$ cat src/rtl/shift_add_multiplier.sv
// shift_add_multiplier: sequential shift-and-add multiplier, one partial
// product per clock, start/done handshake, 2*WIDTH-bit exact product.
// Optional build macro SIGNED_MUL_EN: treat a/b as two's complement
// (magnitudes are multiplied and the sign is applied when the product is
// registered). Without the macro the unit is purely unsigned.
module shift_add_multiplier #(
  parameter int WIDTH = 8
) (
  input  logic                 clk,
  input  logic                 rst_n,
  input  logic                 start,
  input  logic [WIDTH-1:0]     a,
  input  logic [WIDTH-1:0]     b,
  output logic                 busy,
  output logic                 done,
  output logic [2*WIDTH-1:0]   product
);

  localparam int CW = $clog2(WIDTH);
  localparam logic [CW-1:0] CNT_ONE  = CW'(1);
  localparam logic [CW-1:0] CNT_LAST = CW'(WIDTH - 1);
`ifdef SIGNED_MUL_EN
  localparam logic [WIDTH-1:0]   ONE_W  = WIDTH'(1);
  localparam logic [2*WIDTH-1:0] ONE_2W = (2*WIDTH)'(1);
`endif

  typedef enum logic [1:0] {
    ST_IDLE = 2'd0,
    ST_RUN  = 2'd1,
    ST_DONE = 2'd2
  } state_t;

  state_t                state_r;
  logic [WIDTH-1:0]      mcand_r;
  logic [WIDTH-1:0]      acc_hi_r;
  logic [WIDTH-1:0]      acc_lo_r;
  logic [CW-1:0]         count_r;
  logic                  busy_r;
  logic                  done_r;
  logic [2*WIDTH-1:0]    product_r;

  logic [WIDTH-1:0]      mcand_load_s;
  logic [WIDTH-1:0]      mplier_load_s;
  logic [WIDTH-1:0]      addend_s;
  logic [WIDTH:0]        sum_s;
  logic [WIDTH-1:0]      acc_hi_next_s;
  logic [WIDTH-1:0]      acc_lo_next_s;
  logic [2*WIDTH-1:0]    result_s;

`ifdef SIGNED_MUL_EN
  logic                  neg_r;
  logic                  neg_load_s;

  // Two's complement magnitude; the most-negative value maps to 2^(WIDTH-1).
  function automatic logic [WIDTH-1:0] magnitude(input logic [WIDTH-1:0] v);
    magnitude = v[WIDTH-1] ? (~v + ONE_W) : v;
  endfunction
`endif

  // Operand values captured when a start request is accepted.
  always_comb begin
`ifdef SIGNED_MUL_EN
    mcand_load_s  = magnitude(a);
    mplier_load_s = magnitude(b);
    neg_load_s    = a[WIDTH-1] ^ b[WIDTH-1];
`else
    mcand_load_s  = a;
    mplier_load_s = b;
`endif
  end

  // One accumulate step: WIDTH-bit add with carry, then shift the carry into acc_hi.
  always_comb begin
    addend_s      = acc_lo_r[0] ? mcand_r : {WIDTH{1'b0}};
    sum_s         = {1'b0, acc_hi_r} + {1'b0, addend_s};
    acc_hi_next_s = sum_s[WIDTH:1];
    acc_lo_next_s = {sum_s[0], acc_lo_r[WIDTH-1:1]};
  end

  // Final product as it will be registered on the last RUN step.
`ifdef SIGNED_MUL_EN
  always_comb begin
    if (neg_r) begin
      result_s = ~{acc_hi_next_s, acc_lo_next_s} + ONE_2W;
    end else begin
      result_s = {acc_hi_next_s, acc_lo_next_s};
    end
  end
`else
  always_comb begin
    result_s = {acc_hi_next_s, acc_lo_next_s};
  end
`endif

  // Control FSM with datapath registers and registered handshake outputs.
  always_ff @(posedge clk or negedge rst_n) begin
    if (!rst_n) begin
      state_r   <= ST_IDLE;
      mcand_r   <= {WIDTH{1'b0}};
      acc_hi_r  <= {WIDTH{1'b0}};
      acc_lo_r  <= {WIDTH{1'b0}};
      count_r   <= {CW{1'b0}};
      busy_r    <= 1'b0;
      done_r    <= 1'b0;
      product_r <= {(2*WIDTH){1'b0}};
`ifdef SIGNED_MUL_EN
      neg_r     <= 1'b0;
`endif
    end else begin
      case (state_r)
        ST_IDLE: begin
          done_r <= 1'b0;
          if (start) begin
            mcand_r  <= mcand_load_s;
            acc_hi_r <= {WIDTH{1'b0}};
            acc_lo_r <= mplier_load_s;
            count_r  <= {CW{1'b0}};
`ifdef SIGNED_MUL_EN
            neg_r    <= neg_load_s;
`endif
            busy_r   <= 1'b1;
            state_r  <= ST_RUN;
          end else begin
            busy_r   <= 1'b0;
            state_r  <= ST_IDLE;
          end
        end
        ST_RUN: begin
          // start is deliberately ignored here.
          acc_hi_r <= acc_hi_next_s;
          acc_lo_r <= acc_lo_next_s;
          count_r  <= count_r + CNT_ONE;
          if (count_r == CNT_LAST) begin
            product_r <= result_s;
            busy_r    <= 1'b0;
            done_r    <= 1'b1;
            state_r   <= ST_DONE;
          end else begin
            busy_r    <= 1'b1;
            done_r    <= 1'b0;
            state_r   <= ST_RUN;
          end
        end
        ST_DONE: begin
          done_r <= 1'b0;
          if (start) begin
            mcand_r  <= mcand_load_s;
            acc_hi_r <= {WIDTH{1'b0}};
            acc_lo_r <= mplier_load_s;
            count_r  <= {CW{1'b0}};
`ifdef SIGNED_MUL_EN
            neg_r    <= neg_load_s;
`endif
            busy_r   <= 1'b1;
            state_r  <= ST_RUN;
          end else begin
            busy_r   <= 1'b0;
            state_r  <= ST_IDLE;
          end
        end
        default: begin
          busy_r  <= 1'b0;
          done_r  <= 1'b0;
          state_r <= ST_IDLE;
        end
      endcase
    end
  end

  assign busy    = busy_r;
  assign done    = done_r;
  assign product = product_r;

endmodule

$ cat config.mk
export PLATFORM = ihp-sg13g2
export DESIGN_NAME = shift_add_multiplier
export DESIGN_NICKNAME = d
export VERILOG_FILES = /design/src/rtl/shift_add_multiplier.sv
export SDC_FILE = /design/constraint.sdc
export NUM_CORES = 1
export LEC_CHECK = 0
export ABC_AREA = 0
export BUFFER_PORTS_ARGS = -buffer_cell sg13g2_buf_4
export CORE_ASPECT_RATIO = 0.7
export CORE_MARGIN = 35
export CORE_UTILIZATION = 45
export DETAILED_ROUTE_END_ITERATION = 8
export PLACE_DENSITY = 0.77
export SLEW_MARGIN = 20
export SYNTH_ARGS = -nofsm -noshare
export SYNTH_HDL_FRONTEND = slang
export SYNTH_SLANG_ARGS = --single-unit
$ cat constraint.sdc
create_clock -name clk -period 1.58 [get_ports clk]
set_input_delay 0.237 -clock clk [delete_from_list [all_inputs] [get_ports clk]]
set_output_delay 0.237 -clock clk [all_outputs]
set_load 0.02 [all_outputs]
Word-level counts from Yosys, hierarchy flattened
Index checks and enable logic that the tools add are counted.
{"block": "totals", "wordCells": 35, "regBits": 47}
{"block": "op_classes", "add_sub_neg": 2, "muxes": 15, "n_reduce_logical": 6, "n_eq_ne": 4}
{"operator": "one-hot mux 8 bit (2 select lines)", "count": 2}
{"operator": "2-to-1 mux 8 bit", "count": 3}
{"operator": "adder 8 x 8 -> 9 bit", "count": 1}
{"operator": "one-hot mux 3 bit (2 select lines)", "count": 1}
{"operator": "AND reduction 2 bit", "count": 3}
{"operator": "2-to-1 mux 1 bit", "count": 5}
{"operator": "one-hot mux 2 bit (2 select lines)", "count": 1}
{"operator": "adder 3 x 1 -> 3 bit (second input constant)", "count": 1}
{"operator": "equality test 3 bit (second input constant)", "count": 1}
{"operator": "2-to-1 mux 3 bit", "count": 1}
{"operator": "equality test 2 x 1 -> 1 bit (second input constant)", "count": 1}
{"operator": "equality test 2 bit (second input constant)", "count": 1}
{"operator": "logical NOT 2 bit", "count": 1}
{"operator": "2-to-1 mux 2 bit", "count": 1}
{"operator": "!= test 2 x 1 -> 1 bit (second input constant)", "count": 1}
{"operator": "one-hot mux 1 bit (2 select lines)", "count": 1}
{"operator": "nonzero test 2 bit", "count": 1}
{"operator": "OR reduction 2 bit", "count": 1}

Logic depth before layout (Yosys ltp)
Gate-level depths: netlist of run 1.
{"block": "logic_depth", "depth_word": 4, "ltp_mapped": 8, "ltp_nobuf": 6}

Worst setup path before layout of run 1
Ideal clock, no wire load.
{"block": "synth_path", "path_type": "register -> register", "start": "reg acc_hi_r[0]", "end": "reg acc_hi_r[6]", "stages_incl_launch_ff": 7, "setup_ns": 0.121, "n_path_buf": 0, "path_slack_ns": 0.372, "arrival_time_ns": 1.087, "path_cell_list": "dfrbpq_1 > a21o_1 > a221oi_1 > or2_2 > a21o_1 > and4_1 > nand3b_1"}
{"block": "synth_between", "elab_chain_cells": 2}
{"item": "from (decl)", "line": "35", "rtl": "logic [WIDTH-1:0] acc_hi_r;"}
{"item": "from (signal assigned)", "line": "100", "rtl": "acc_hi_r <= {WIDTH{1'b0}};"}
{"item": "from (signal assigned)", "line": "115", "rtl": "acc_hi_r <= {WIDTH{1'b0}};"}
{"item": "from (signal assigned)", "line": "130", "rtl": "acc_hi_r <= acc_hi_next_s;"}
{"item": "adder 8 x 8 -> 9 bit", "line": "75", "rtl": "sum_s = {1'b0, acc_hi_r} + {1'b0, addend_s};"}
{"item": "one-hot mux 8 bit (2 select lines)", "line": "110", "rtl": "case (state_r)"}
Every way passes these cells.
A chain may end at the register's enable or synchronous reset.

Worst setup path after layout of run 1
{"block": "layout_path", "start": "reg acc_hi_r[2]", "end": "reg acc_hi_r[4]"}
The elaborated chain is that of the path after synthesis.

==> results.py, run 1 <==
metrics = {
    "sta": {
        "rsz0062_at_grt": "false",
        "drv_fanout": 0,
        "fin_tns_setup_ps": 0,
        "layout_setup_ws_ps": 215,
        "slew_headroom_pct": 87.6,
        "setup_viol": 0,
        "finalHoldViolCount": 0,
        "finalCritPeriodShare_pct": 86.4,
        "report.final.slew_viol_count": 0,
        "fin_skew_ps": 5.22,
        "min_period_ps": 1370,
        "tightest_slew_ps": 310,
        "clock.fmax_ghz": 0.733,
    },
    "layout": {
        "nNetsFinal": 343,
        "layout-drive-gt1-share_pct": 16.3,
        "antenna_cells": 0,
        "synthToLayoutAreaGrowth_pct": 18.7,
    },
    "routing": {
        "detail_route.iter0.violations": 66,
        "vias": 2002,
        "metal4_length_um": 103,
        "first_pass_iters": 5,
        "viasPerCell": 6.16,
        "detail_route.wl_per_cell_um": 26.7,
        "drtAntennaViolNets": 0,
        "wl_um": 8690,
        "wl_metal2_um": 4160,
        "remaining_drc_errors": 0,
        "wl_metal3_um": 4430,
    },
    "global_routing": {
        "grt_max_degree": 9,
        "antenna_found_initial": 0,
        "grt_usage_pct": 4.10,
        "grt_pass1_vias": 2112,
        "grt_remaining_overflow": 0,
        "grt_pass1_wl_um": 13600,
    },
    "logic_synthesis": {
        "syn_nets": 279,
        "syn_avg_cell_area_um2": 16.7,
        "ys_ff_latch": 45,
        "syn_area_um2": 4340,
        "synthCells": 260,
        "yosysSeqAreaShare_pct": 50.8,
        "yosysWarningCount": 1,
        "synth_cell_types": 28,
    },
    "setup_path": {
        "worstPathArrival_ps": 1460,
        "startpoint_type": "flip-flop",
        "path_max_fanout": 5,
        "cp_top_family": "compound AO/OA/AOI/OAI gates",
        "worstPathCellList": "or2_1 > o21ai_1 > nor3_2 > o21ai_1 > a221oi_1 > o21ai_1",
        "endpoint_kind": "flip-flop",
        "cpMostUsedCell": "o21ai_1",
        "crit_buf_inv": 0,
        "slowest_delay_ps": 270,
        "critical_path_class": "flip-flop to flip-flop",
        "slowest_stage": "o21ai_1",
        "required_ps": 1670,
    },
    "die": {
        "tapCellCount": 0,
        "die_h_um": 152,
        "ioPinCount": 37,
        "start_util_pct": 49.0,
        "core_um2": 8850,
        "die_w_um": 187,
        "rows": 20,
        "die-area_um2": 28500,
    },
    "power_and_ir_drop": {
        "switching_share_pct": 30.3,
        "power_frac_clock_pct": 10.1,
        "total_power_mw": 4.59,
        "pwr-share-comb_pct": 35.7,
        "power.switching_mw": 1.39,
        "p_leak_nw": 261,
        "peakVddDrop_uv": 11600,
        "sequentialPowerShare_pct": 54.3,
        "intPower_mw": 3.20,
        "p_per_area_nw_per_um2": 892,
    },
    "worst_hold_path": {
        "min_path_type": "primary input to flip-flop",
    },
    "clock_tree": {
        "cts_tree": "built",
        "cts_resized": 0,
        "cts_hold_buf": 0,
        "cts.sinks": 45,
        "cts_buffer_depth": 2,
        "cts.htree.levels": 3,
        "cts_buffers": 9,
        "root_buffer": "buf_4",
        "clk_pin_slew_worst_paths_ps": 50,
        "clock_latency_ps": 230,
    },
    "placement": {
        "pre_cts_slack_ps": 124,
        "dp_hpwl_um": 6990,
        "io_buffer_count": 36,
        "gp_congestion": 0.492,
    },
    "run": {
        "max_cap_viol_count": 0,
    },
    "outcome": {
        "outcome": "complete, no violations",
    },
}
## layout make-up
type                            count  area (µm²)
Fill cell                         484        3710
Clock inverter                      3        16.3
Clock buffer                        9         131
Multi-Input combinational cell    195        1990
Inverter                            5        27.2
Timing Repair Buffer               68         778
Sequential cell                    45        2200
## power by group through the flow
stage                     logic [mW]  clock network [mW]  registers, mW
after detailed placement        1.62                   0           2.51
after global placement          1.58                   0           2.49
after global routing            1.80               0.517           2.54
after CTS                       1.62               0.475           2.50
final                           1.64               0.463           2.49
after floorplan                0.994                   0           2.52
## routing by layer
layer | share of wire [%] | track usage, % | vias up
Metal3 | 51 | 7.72 | 21
Metal1 | - | - | 1070
Metal5 | 0 | 0 | -
Metal2 | 48 | 8.77 | 911
Metal4 | 1.2 | 0 | 0
## layout by cell type, fill, tap and decap left out
cell type | netlist | layout
xor2_1 | 5 | 5
nand3_1 | 10 | 10
xnor2_1 | 5 | 5
or4_2 | 1 | 1
o21ai_1 | 39 | 39
inv_1 | 5 | 8
or2_2 | 1 | 1
and3_1 | 3 | 3
a21oi_1 | 9 | 9
a221oi_1 | 4 | 4
mux2_1 | 16 | 16
a22oi_1 | 2 | 2
buf_4 | 0 | 45
or3_1 | 1 | 1
nor2_1 | 14 | 14
dfrbpq_1 | 45 | 45
nand2b_1 | 4 | 4
buf_2 | 3 | 4
nor3_1 | 2 | 2
buf_1 | 12 | 27
nand3b_1 | 4 | 4
a21o_1 | 8 | 8
and2_1 | 4 | 4
nand4_1 | 5 | 5
buf_8 | 0 | 1
and4_1 | 2 | 2
or2_1 | 6 | 6
nand2_1 | 39 | 39
nor2b_1 | 10 | 10
nor3_2 | 1 | 1
## synthesized netlist by cell type, drive strengths merged
library cell / instances / area, µm²
nand3b: 4 / 50.8
mux2: 16 / 290
xor2: 5 / 72.6
nand4: 5 / 54.4
and3: 3 / 38.1
dfrbpq: 45 / 2200
nor3: 3 / 34.5
nand2: 39 / 283
xnor2: 5 / 72.6
a21oi: 9 / 81.6
or2: 7 / 65.3
nand3: 10 / 90.7
a221oi: 4 / 58.1
nor2b: 10 / 90.7
a22oi: 2 / 21.7
or4: 1 / 16.3
or3: 1 / 12.7
inv: 5 / 27.2
and4: 2 / 29.0
and2: 4 / 36.3
o21ai: 39 / 354
nand2b: 4 / 36.3
buf: 15 / 114
nor2: 14 / 102
a21o: 8 / 102
## state kept, by name, summed over array words and instances, names as in the netlist
signal    flops
product      16
acc_hi_r      8
acc_lo_r      8
mcand_r       8
count_r       3
done          1
state_r       1
## cell families (layout without fill, tap and decap cells)
group,count (synthesis),after routing,synth area share (%)
buffers and inverters,20,85,3.26
multiplexers,16,16,6.69
flip-flops,45,45,50.8
AO/OA/AOI/OAI,62,62,14.2
AND/OR/NAND/NOR,107,107,21.7
XOR/XNOR,10,10,3.35
## timing repair
item	CTS	global route
endpoints found under the setup margin	0	2
hold endpoints to repair	0	0
setup buffers	0	2
## worst min-delay path, cell delays in order
cell	delay (ps)
buf_4	60
nand2_1	40
o21ai_1	40
## stage by stage
stage               instances  cell area [µm²]  hold slack [ps]  util [%]
floorplan                 260             4340              270         -
CTS                       323             5130              174      58.0
finish                    325             5150              186      58.2
global route              325             5150              168      58.2
detailed placement        311             4980              281      56.3
global placement          311             4980              279      56.3
## worst paths after layout
kind                            cells after the start                    start                      end  slack [ps]
worst max-delay path                                6  acc_hi_r[2]$_DFFE_PN0P_  acc_hi_r[4]$_DFFE_PN0P_         210
worst min-delay path                                3                     a[5]   mcand_r[5]$_DFFE_PN0P_         190
worst max register to register                      6  acc_hi_r[2]$_DFFE_PN0P_  acc_hi_r[4]$_DFFE_PN0P_         210
worst min register to register                      2  product[10]$_DFFE_PN0P_  product[10]$_DFFE_PN0P_         290
max in group asynchronous                           3                    rst_n  acc_hi_r[0]$_DFFE_PN0P_         930
min in group asynchronous                           1                    rst_n  acc_lo_r[5]$_DFFE_PN0P_         210
No activity file was read; power rests on OpenSTA's default activity.
==> inputs of run 2 (changes only) <==
- clock period: 1.58 -> 1.6 ns (I/O delays scaled with it)
==> run 2 against run 1 <==
Cell count shrank 0.31%. Routed wire length shrank 0.52%. Sequential share of layout area grew 0.21 points. Clock power is essentially flat. Power shrank 2.2%. Sequential power is essentially flat. Register-to-register slack lost 50 ps. Non-clock buffer count shrank 1. Hold slack gained 3.0 ps. Largest power group unchanged. Global-route usage shrank 0.070 points.
==> results.py, run 2 (synthesized netlist as in run 1, its figures left out) <==
metrics = {
    "setup_path": {
        "reg2regPathDepth": 6,
        "path_max_fanout": 7,
        "endpoint_kind": "flip-flop",
        "rr_startpoint": "mcand_r[3]$_DFFE_PN0P_",
        "worstPathCellList": "a21o_1 > a221oi_1 > nor3_2 > o21ai_1 > or3_1 > nand4_1",
        "critical_path_class": "flip-flop to flip-flop",
        "r2r_slack_ps": 170,
        "slowest_stage": "a221oi_1",
        "slowest_delay_ps": 350,
        "rr_endpoint": "product[12]$_DFFE_PN0P_",
        "cp_top_family": "compound AO/OA/AOI/OAI gates",
        "startpoint_type": "flip-flop",
        "worstPathArrival_ps": 1540,
        "required_ps": 1700,
        "crit_buf_inv": 0,
    },
    "die": {
        "die_h_um": 152,
        "core_um2": 8850,
        "ioPinCount": 37,
        "die_w_um": 187,
        "die-area_um2": 28500,
        "start_util_pct": 49.0,
        "tapCellCount": 0,
        "rows": 20,
    },
    "clock_tree": {
        "cts_tree": "built",
        "cts_setup_buffers": 0,
        "cts.sinks": 45,
        "clock_latency_ps": 230,
        "cts_resized": 0,
        "cts.htree.levels": 3,
        "cts_buffer_depth": 2,
        "clk_pin_slew_worst_paths_ps": 50,
        "cts_buffers": 9,
        "cts_hold_buf": 0,
        "root_buffer": "buf_4",
    },
    "power_and_ir_drop": {
        "switching_share_pct": 30.2,
        "intPower_mw": 3.14,
        "p_leak_nw": 263,
        "power.switching_mw": 1.36,
        "peakVddDrop_uv": 10400,
        "sequentialPowerShare_pct": 54.7,
        "p_per_area_nw_per_um2": 877,
        "power_frac_clock_pct": 10.3,
        "pwr-share-comb_pct": 35.0,
    },
    "layout": {
        "nFillCells": 477,
        "largest_register_ffs": 16,
        "synthToLayoutAreaGrowth_pct": 18.1,
        "layout-drive-gt1-share_pct": 15.7,
        "nNetsFinal": 342,
        "final_cell_mix": "dfrbpq_1, buf_4, nand2_1, o21ai_1, buf_1",
        "antenna_cells": 0,
    },
    "global_routing": {
        "grt_remaining_overflow": 0,
        "grt_pass1_wl_um": 13400,
        "grt_max_degree": 9,
        "grt_pass1_vias": 2055,
        "antenna_found_initial": 0,
        "grt_usage_pct": 4.03,
    },
    "sta": {
        "fin_skew_ps": 4.26,
        "report.final.slew_viol_count": 0,
        "finalHoldViolCount": 0,
        "min_period_ps": 1430,
        "fin_tns_setup_ps": 0,
        "whs_ps": 189,
        "tightest_slew_ps": 420,
        "setup_viol": 0,
        "clock.fmax_ghz": 0.697,
        "finalCritPeriodShare_pct": 89.6,
        "slew_headroom_pct": 83.3,
        "rsz0062_at_grt": "false",
        "drv_fanout": 0,
    },
    "routing": {
        "viasPerCell": 6.07,
        "remaining_drc_errors": 0,
        "detail_route.iter0.violations": 57,
        "detail_route.wl_per_cell_um": 26.7,
        "first_pass_iters": 4,
        "vias": 1966,
        "wl_um": 8650,
        "drtAntennaViolNets": 0,
    },
    "worst_hold_path": {
        "hp-start": "a[4]",
        "min_path_type": "primary input to flip-flop",
        "hold_end": "mcand_r[4]$_DFFE_PN0P_",
        "worstHoldPathCells": 3,
    },
    "placement": {
        "dp_hpwl_um": 6950,
        "gp_congestion": 0.493,
        "io_buffer_count": 36,
    },
    "outcome": {
        "outcome": "complete, no violations",
    },
    "run": {
        "max_cap_viol_count": 0,
    },
}
## run 2: worst max-delay path by stage
| stage | startpoint | endpoint | slack, ps | depth (start not counted) |
|---|---|---|---|---|
| finish | mcand_r[3]$_DFFE_PN0P_ | product[12]$_DFFE_PN0P_ | 170 | 6 |
| global route | mcand_r[2]$_DFFE_PN0P_ | product[12]$_DFFE_PN0P_ | 60 | 6 |
| CTS | mcand_r[5]$_DFFE_PN0P_ | acc_hi_r[5]$_DFFE_PN0P_ | 180 | 7 |
| detailed placement | mcand_r[3]$_DFFE_PN0P_ | product[12]$_DFFE_PN0P_ | 200 | 6 |
| global placement | acc_hi_r[0]$_DFFE_PN0P_ | acc_hi_r[5]$_DFFE_PN0P_ | 250 | 6 |
| floorplan | acc_hi_r[0]$_DFFE_PN0P_ | acc_hi_r[6]$_DFFE_PN0P_ | 390 | 6 |
## run 2: metal layers
metal	routed length, µm	vias up	share of wire (%)	global-route usage (%)
Metal5	0	-	0	0
Metal4	116	0	1.3	0
Metal3	4370	20	51	7.48
Metal2	4160	881	48	8.76
Metal1	-	1065	-	-
## run 2: worst register-to-register path, delay by kind of cell (launching register included)
kind            cells  stage delay (ps)
simple gates        3              370
flops               1              240
compound gates      3              710
## run 2: layout make-up
class | count | area, µm² | share of cell area [%]
clock inverters | 3 | 16.3 | 0.319
inverters | 5 | 27.2 | 0.531
multi-input cells | 195 | 1990 | 38.9
clock buffers | 9 | 131 | 2.55
flip-flops and latches | 45 | 2200 | 43.0
repair buffers | 67 | 753 | 14.7
## run 2: through the flow
stage / power, mW / std cells / instance area [µm²] / utilization (%) / setup slack, ps
3_5_place_dp: 4.07 / 312 / 4980 / 56.2 / 198
5_1_grt: 4.75 / 324 / 5120 / 57.9 / 59.0
4_1_cts: 4.52 / 324 / 5120 / 57.9 / 182
3_3_place_gp: 4.02 / 312 / 4980 / 56.2 / 250
2_1_floorplan: 3.47 / 260 / 4340 / - / 392
6_report: 4.49 / 324 / 5120 / 57.9 / 166
## run 2: power by group through the flow
stage	sequential [mW]	combinational, mW	clock (mW)
floorplan	2.48	0.982	0
global placement	2.46	1.55	0
detailed placement	2.48	1.59	0
CTS	2.46	1.59	0.468
global route	2.50	1.74	0.510
finish	2.46	1.57	0.462
==> inputs of run 3 (changes only) <==
- ABC_AREA: 0 -> 1
- PLACE_DENSITY: 0.77 -> 0.79
==> run 3 against run 2 <==
Count of clock-buffer cells in the layout unchanged. Power is 1.9% lower. Register-to-register slack is essentially flat. Global-route usage down 0.39 points. Sequential share of layout area rose by 6.3 points. Combinational power decreased by 4%. Setup slack improved by 5.3 ps. Fmax grew 0.37%. Routed wire length down 21%. Cell area decreased by 13%. Critical endpoint is now product[15]$_DFFE_PN0P_.
==> results.py, run 3 <==
metrics = {
    "outcome": {
        "outcome": "complete, no violations",
    },
    "placement": {
        "pre_cts_slack_ps": 201,
        "dpl-instance-area_um2": 4320,
        "gp_congestion": 0.486,
        "dp_hpwl_um": 5580,
        "io_buffer_count": 36,
        "place_inst": 256,
    },
    "layout": {
        "layout-drive-gt1-share_pct": 22.4,
        "final_cells": 268,
        "antenna_cells": 0,
        "synthToLayoutAreaGrowth_pct": 19.6,
        "design_area_um2": 4470,
        "nFillCells": 406,
        "nNetsFinal": 286,
        "final_cell_mix": "dfrbpq_1, buf_4, nand2_1",
        "largest_register_ffs": 16,
    },
    "logic_synthesis": {
        "synthCells": 207,
        "yosys_most_used_dff": "dfrbpq_1",
        "synth_mux_area_share_pct": 4.37,
        "yosys.area_share.simple_pct": 17.6,
        "synth_comb_area_leader": "simple AND/OR/NAND/NOR gates",
        "ys_ff_latch": 45,
        "yosysTopAreaCellShare_pct": 59.0,
        "synth-compound-area-share_pct": 11.6,
        "syn_nets": 226,
        "syn_area_um2": 3740,
        "yosysSeqAreaShare_pct": 59.0,
        "synth.most_common_cell": "dfrbpq_1",
        "yosys.area.top_type": "dfrbpq_1",
        "synth_xor_area_share_pct": 2.72,
        "yosysWarningCount": 1,
        "synthTopCellsByCount": "dfrbpq_1, nand2_1, o21ai_1",
        "synth_cell_types": 23,
        "synth_area_leaders": "dfrbpq_1, nand2_1, o21ai_1, mux2_1, a21oi_1",
        "syn_avg_cell_area_um2": 18.1,
    },
    "run": {
        "max_cap_viol_count": 0,
    },
    "setup_path": {
        "startpoint_type": "flip-flop",
        "required_ps": 1710,
        "critical_path_class": "flip-flop to flip-flop",
        "worstPathArrival_ps": 1540,
        "path_max_fanout": 7,
        "endpoint_kind": "flip-flop",
    },
    "power_and_ir_drop": {
        "p_leak_nw": 237,
        "p_per_area_nw_per_um2": 986,
        "peakVddDrop_uv": 7790,
    },
    "sta": {
        "report.final.slew_viol_count": 0,
        "whs_ps": 201,
        "min_period_ps": 1430,
        "tightest_slew_ps": 225,
        "fin_skew_ps": 5.71,
        "finalHoldViolCount": 0,
        "rsz0062_at_grt": "false",
        "fin_tns_setup_ps": 0,
        "layout_setup_ws_ps": 171,
        "clock.fmax_ghz": 0.700,
        "setup_viol": 0,
        "slew_headroom_pct": 91.0,
        "drv_fanout": 0,
        "finalCritPeriodShare_pct": 89.3,
    },
    "global_routing": {
        "grt_pass1_wl_um": 10500,
        "antenna_found_initial": 0,
        "grt_max_degree": 9,
        "grt_usage_pct": 3.65,
        "grt_pass1_vias": 1665,
        "grt_remaining_overflow": 0,
    },
    "routing": {
        "wl_um": 6870,
        "first_pass_iters": 4,
        "drtAntennaViolNets": 0,
        "viasPerCell": 5.87,
        "remaining_drc_errors": 0,
        "detail_route.wl_per_cell_um": 25.6,
        "detail_route.iter0.violations": 55,
        "vias": 1574,
    },
    "worst_hold_path": {
        "min_path_type": "primary input to flip-flop",
    },
    "clock_tree": {
        "cts_hold_buf": 0,
        "cts.sinks": 45,
        "clock_latency_ps": 230,
        "cts_buffers": 9,
        "root_buffer": "buf_4",
        "cts.htree.levels": 3,
        "cts_buffer_depth": 2,
        "cts_resized": 0,
        "clk_pin_slew_worst_paths_ps": 50,
        "cts_setup_buffers": 0,
        "cts_tree": "built",
    },
    "die": {
        "core_um2": 7790,
        "ioPinCount": 37,
        "start_util_pct": 48.0,
        "die_h_um": 146,
        "die_w_um": 179,
        "rows": 19,
        "tapCellCount": 0,
        "die-area_um2": 26200,
    },
}
## run 3: cell type report
type	instances	area, µm²	area share, %
Sequential cell	45	2200	49.3
Multi-Input combinational cell	138	1360	30.3
Timing Repair Buffer	57	677	15.1
Clock buffer	9	131	2.92
Inverter	16	87.1	1.95
Clock inverter	3	16.3	0.365
## run 3: path summary, 6_finish.rpt
check                                              from                      end  slack [ps]  cells past startpoint
worst max-delay path            acc_lo_r[0]$_DFFE_PN0P_  product[15]$_DFFE_PN0P_         170                     16
min in group asynchronous                         rst_n  acc_lo_r[3]$_DFFE_PN0P_         210                      1
worst min register to register   product[9]$_DFFE_PN0P_   product[9]$_DFFE_PN0P_         300                      2
worst min-delay path                               a[3]   mcand_r[3]$_DFFE_PN0P_         200                      2
max in group asynchronous                         rst_n   count_r[0]$_DFFE_PN0P_         900                      3
worst max register to register  acc_lo_r[0]$_DFFE_PN0P_  product[15]$_DFFE_PN0P_         170                     16
## run 3: power by group
group | switching, mW | internal [mW] | total, mW
clock network | 0.241 | 0.212 | 0.454
logic | 0.846 | 0.650 | 1.50
registers | 0.199 | 2.26 | 2.46
## run 3: logic make-up after synthesis
| group | count (synthesis) |
|---|---|
| DFF | 45 |
| muxes | 9 |
| AOI/OAI and AO/OA | 45 |
| buffers and inverters | 24 |
| xor gates and xnor gates | 7 |
| and+or+nand+nor | 77 |
## run 3: worst max-delay path: stages, from the launching register on
cell and delay, ps:
dfrbpq_1 250, nand3_1 160, o21ai_1 170, nand2_1 90, nand2_2 50, nand2_2 60
nand2_2 50, nand2_2 50, nand2_2 40, nand2_2 50, nand2_2 40, nand2_2 60
nand2_2 40, nand2_2 70, nand2_2 40, nand2_1 50, nand2_1 40
## run 3: through the flow
| step | power, mW | utilization [%] |
|---|---|---|
| 2_1_floorplan | 3.44 | - |
| 3_3_place_gp | 3.95 | 55.5 |
| 3_5_place_dp | 4.00 | 55.5 |
| 4_1_cts | 4.45 | 57.4 |
| 5_1_grt | 4.67 | 57.4 |
| 6_report | 4.41 | 57.4 |
## run 3: metal layers
layer   wire (µm)  up-vias  global-route usage (%)
Metal1          -      851                       -
Metal2       3680      711                    8.59
Metal3       3150       12                    6.21
Metal4         44        0                       0
Metal5          0        -                       0
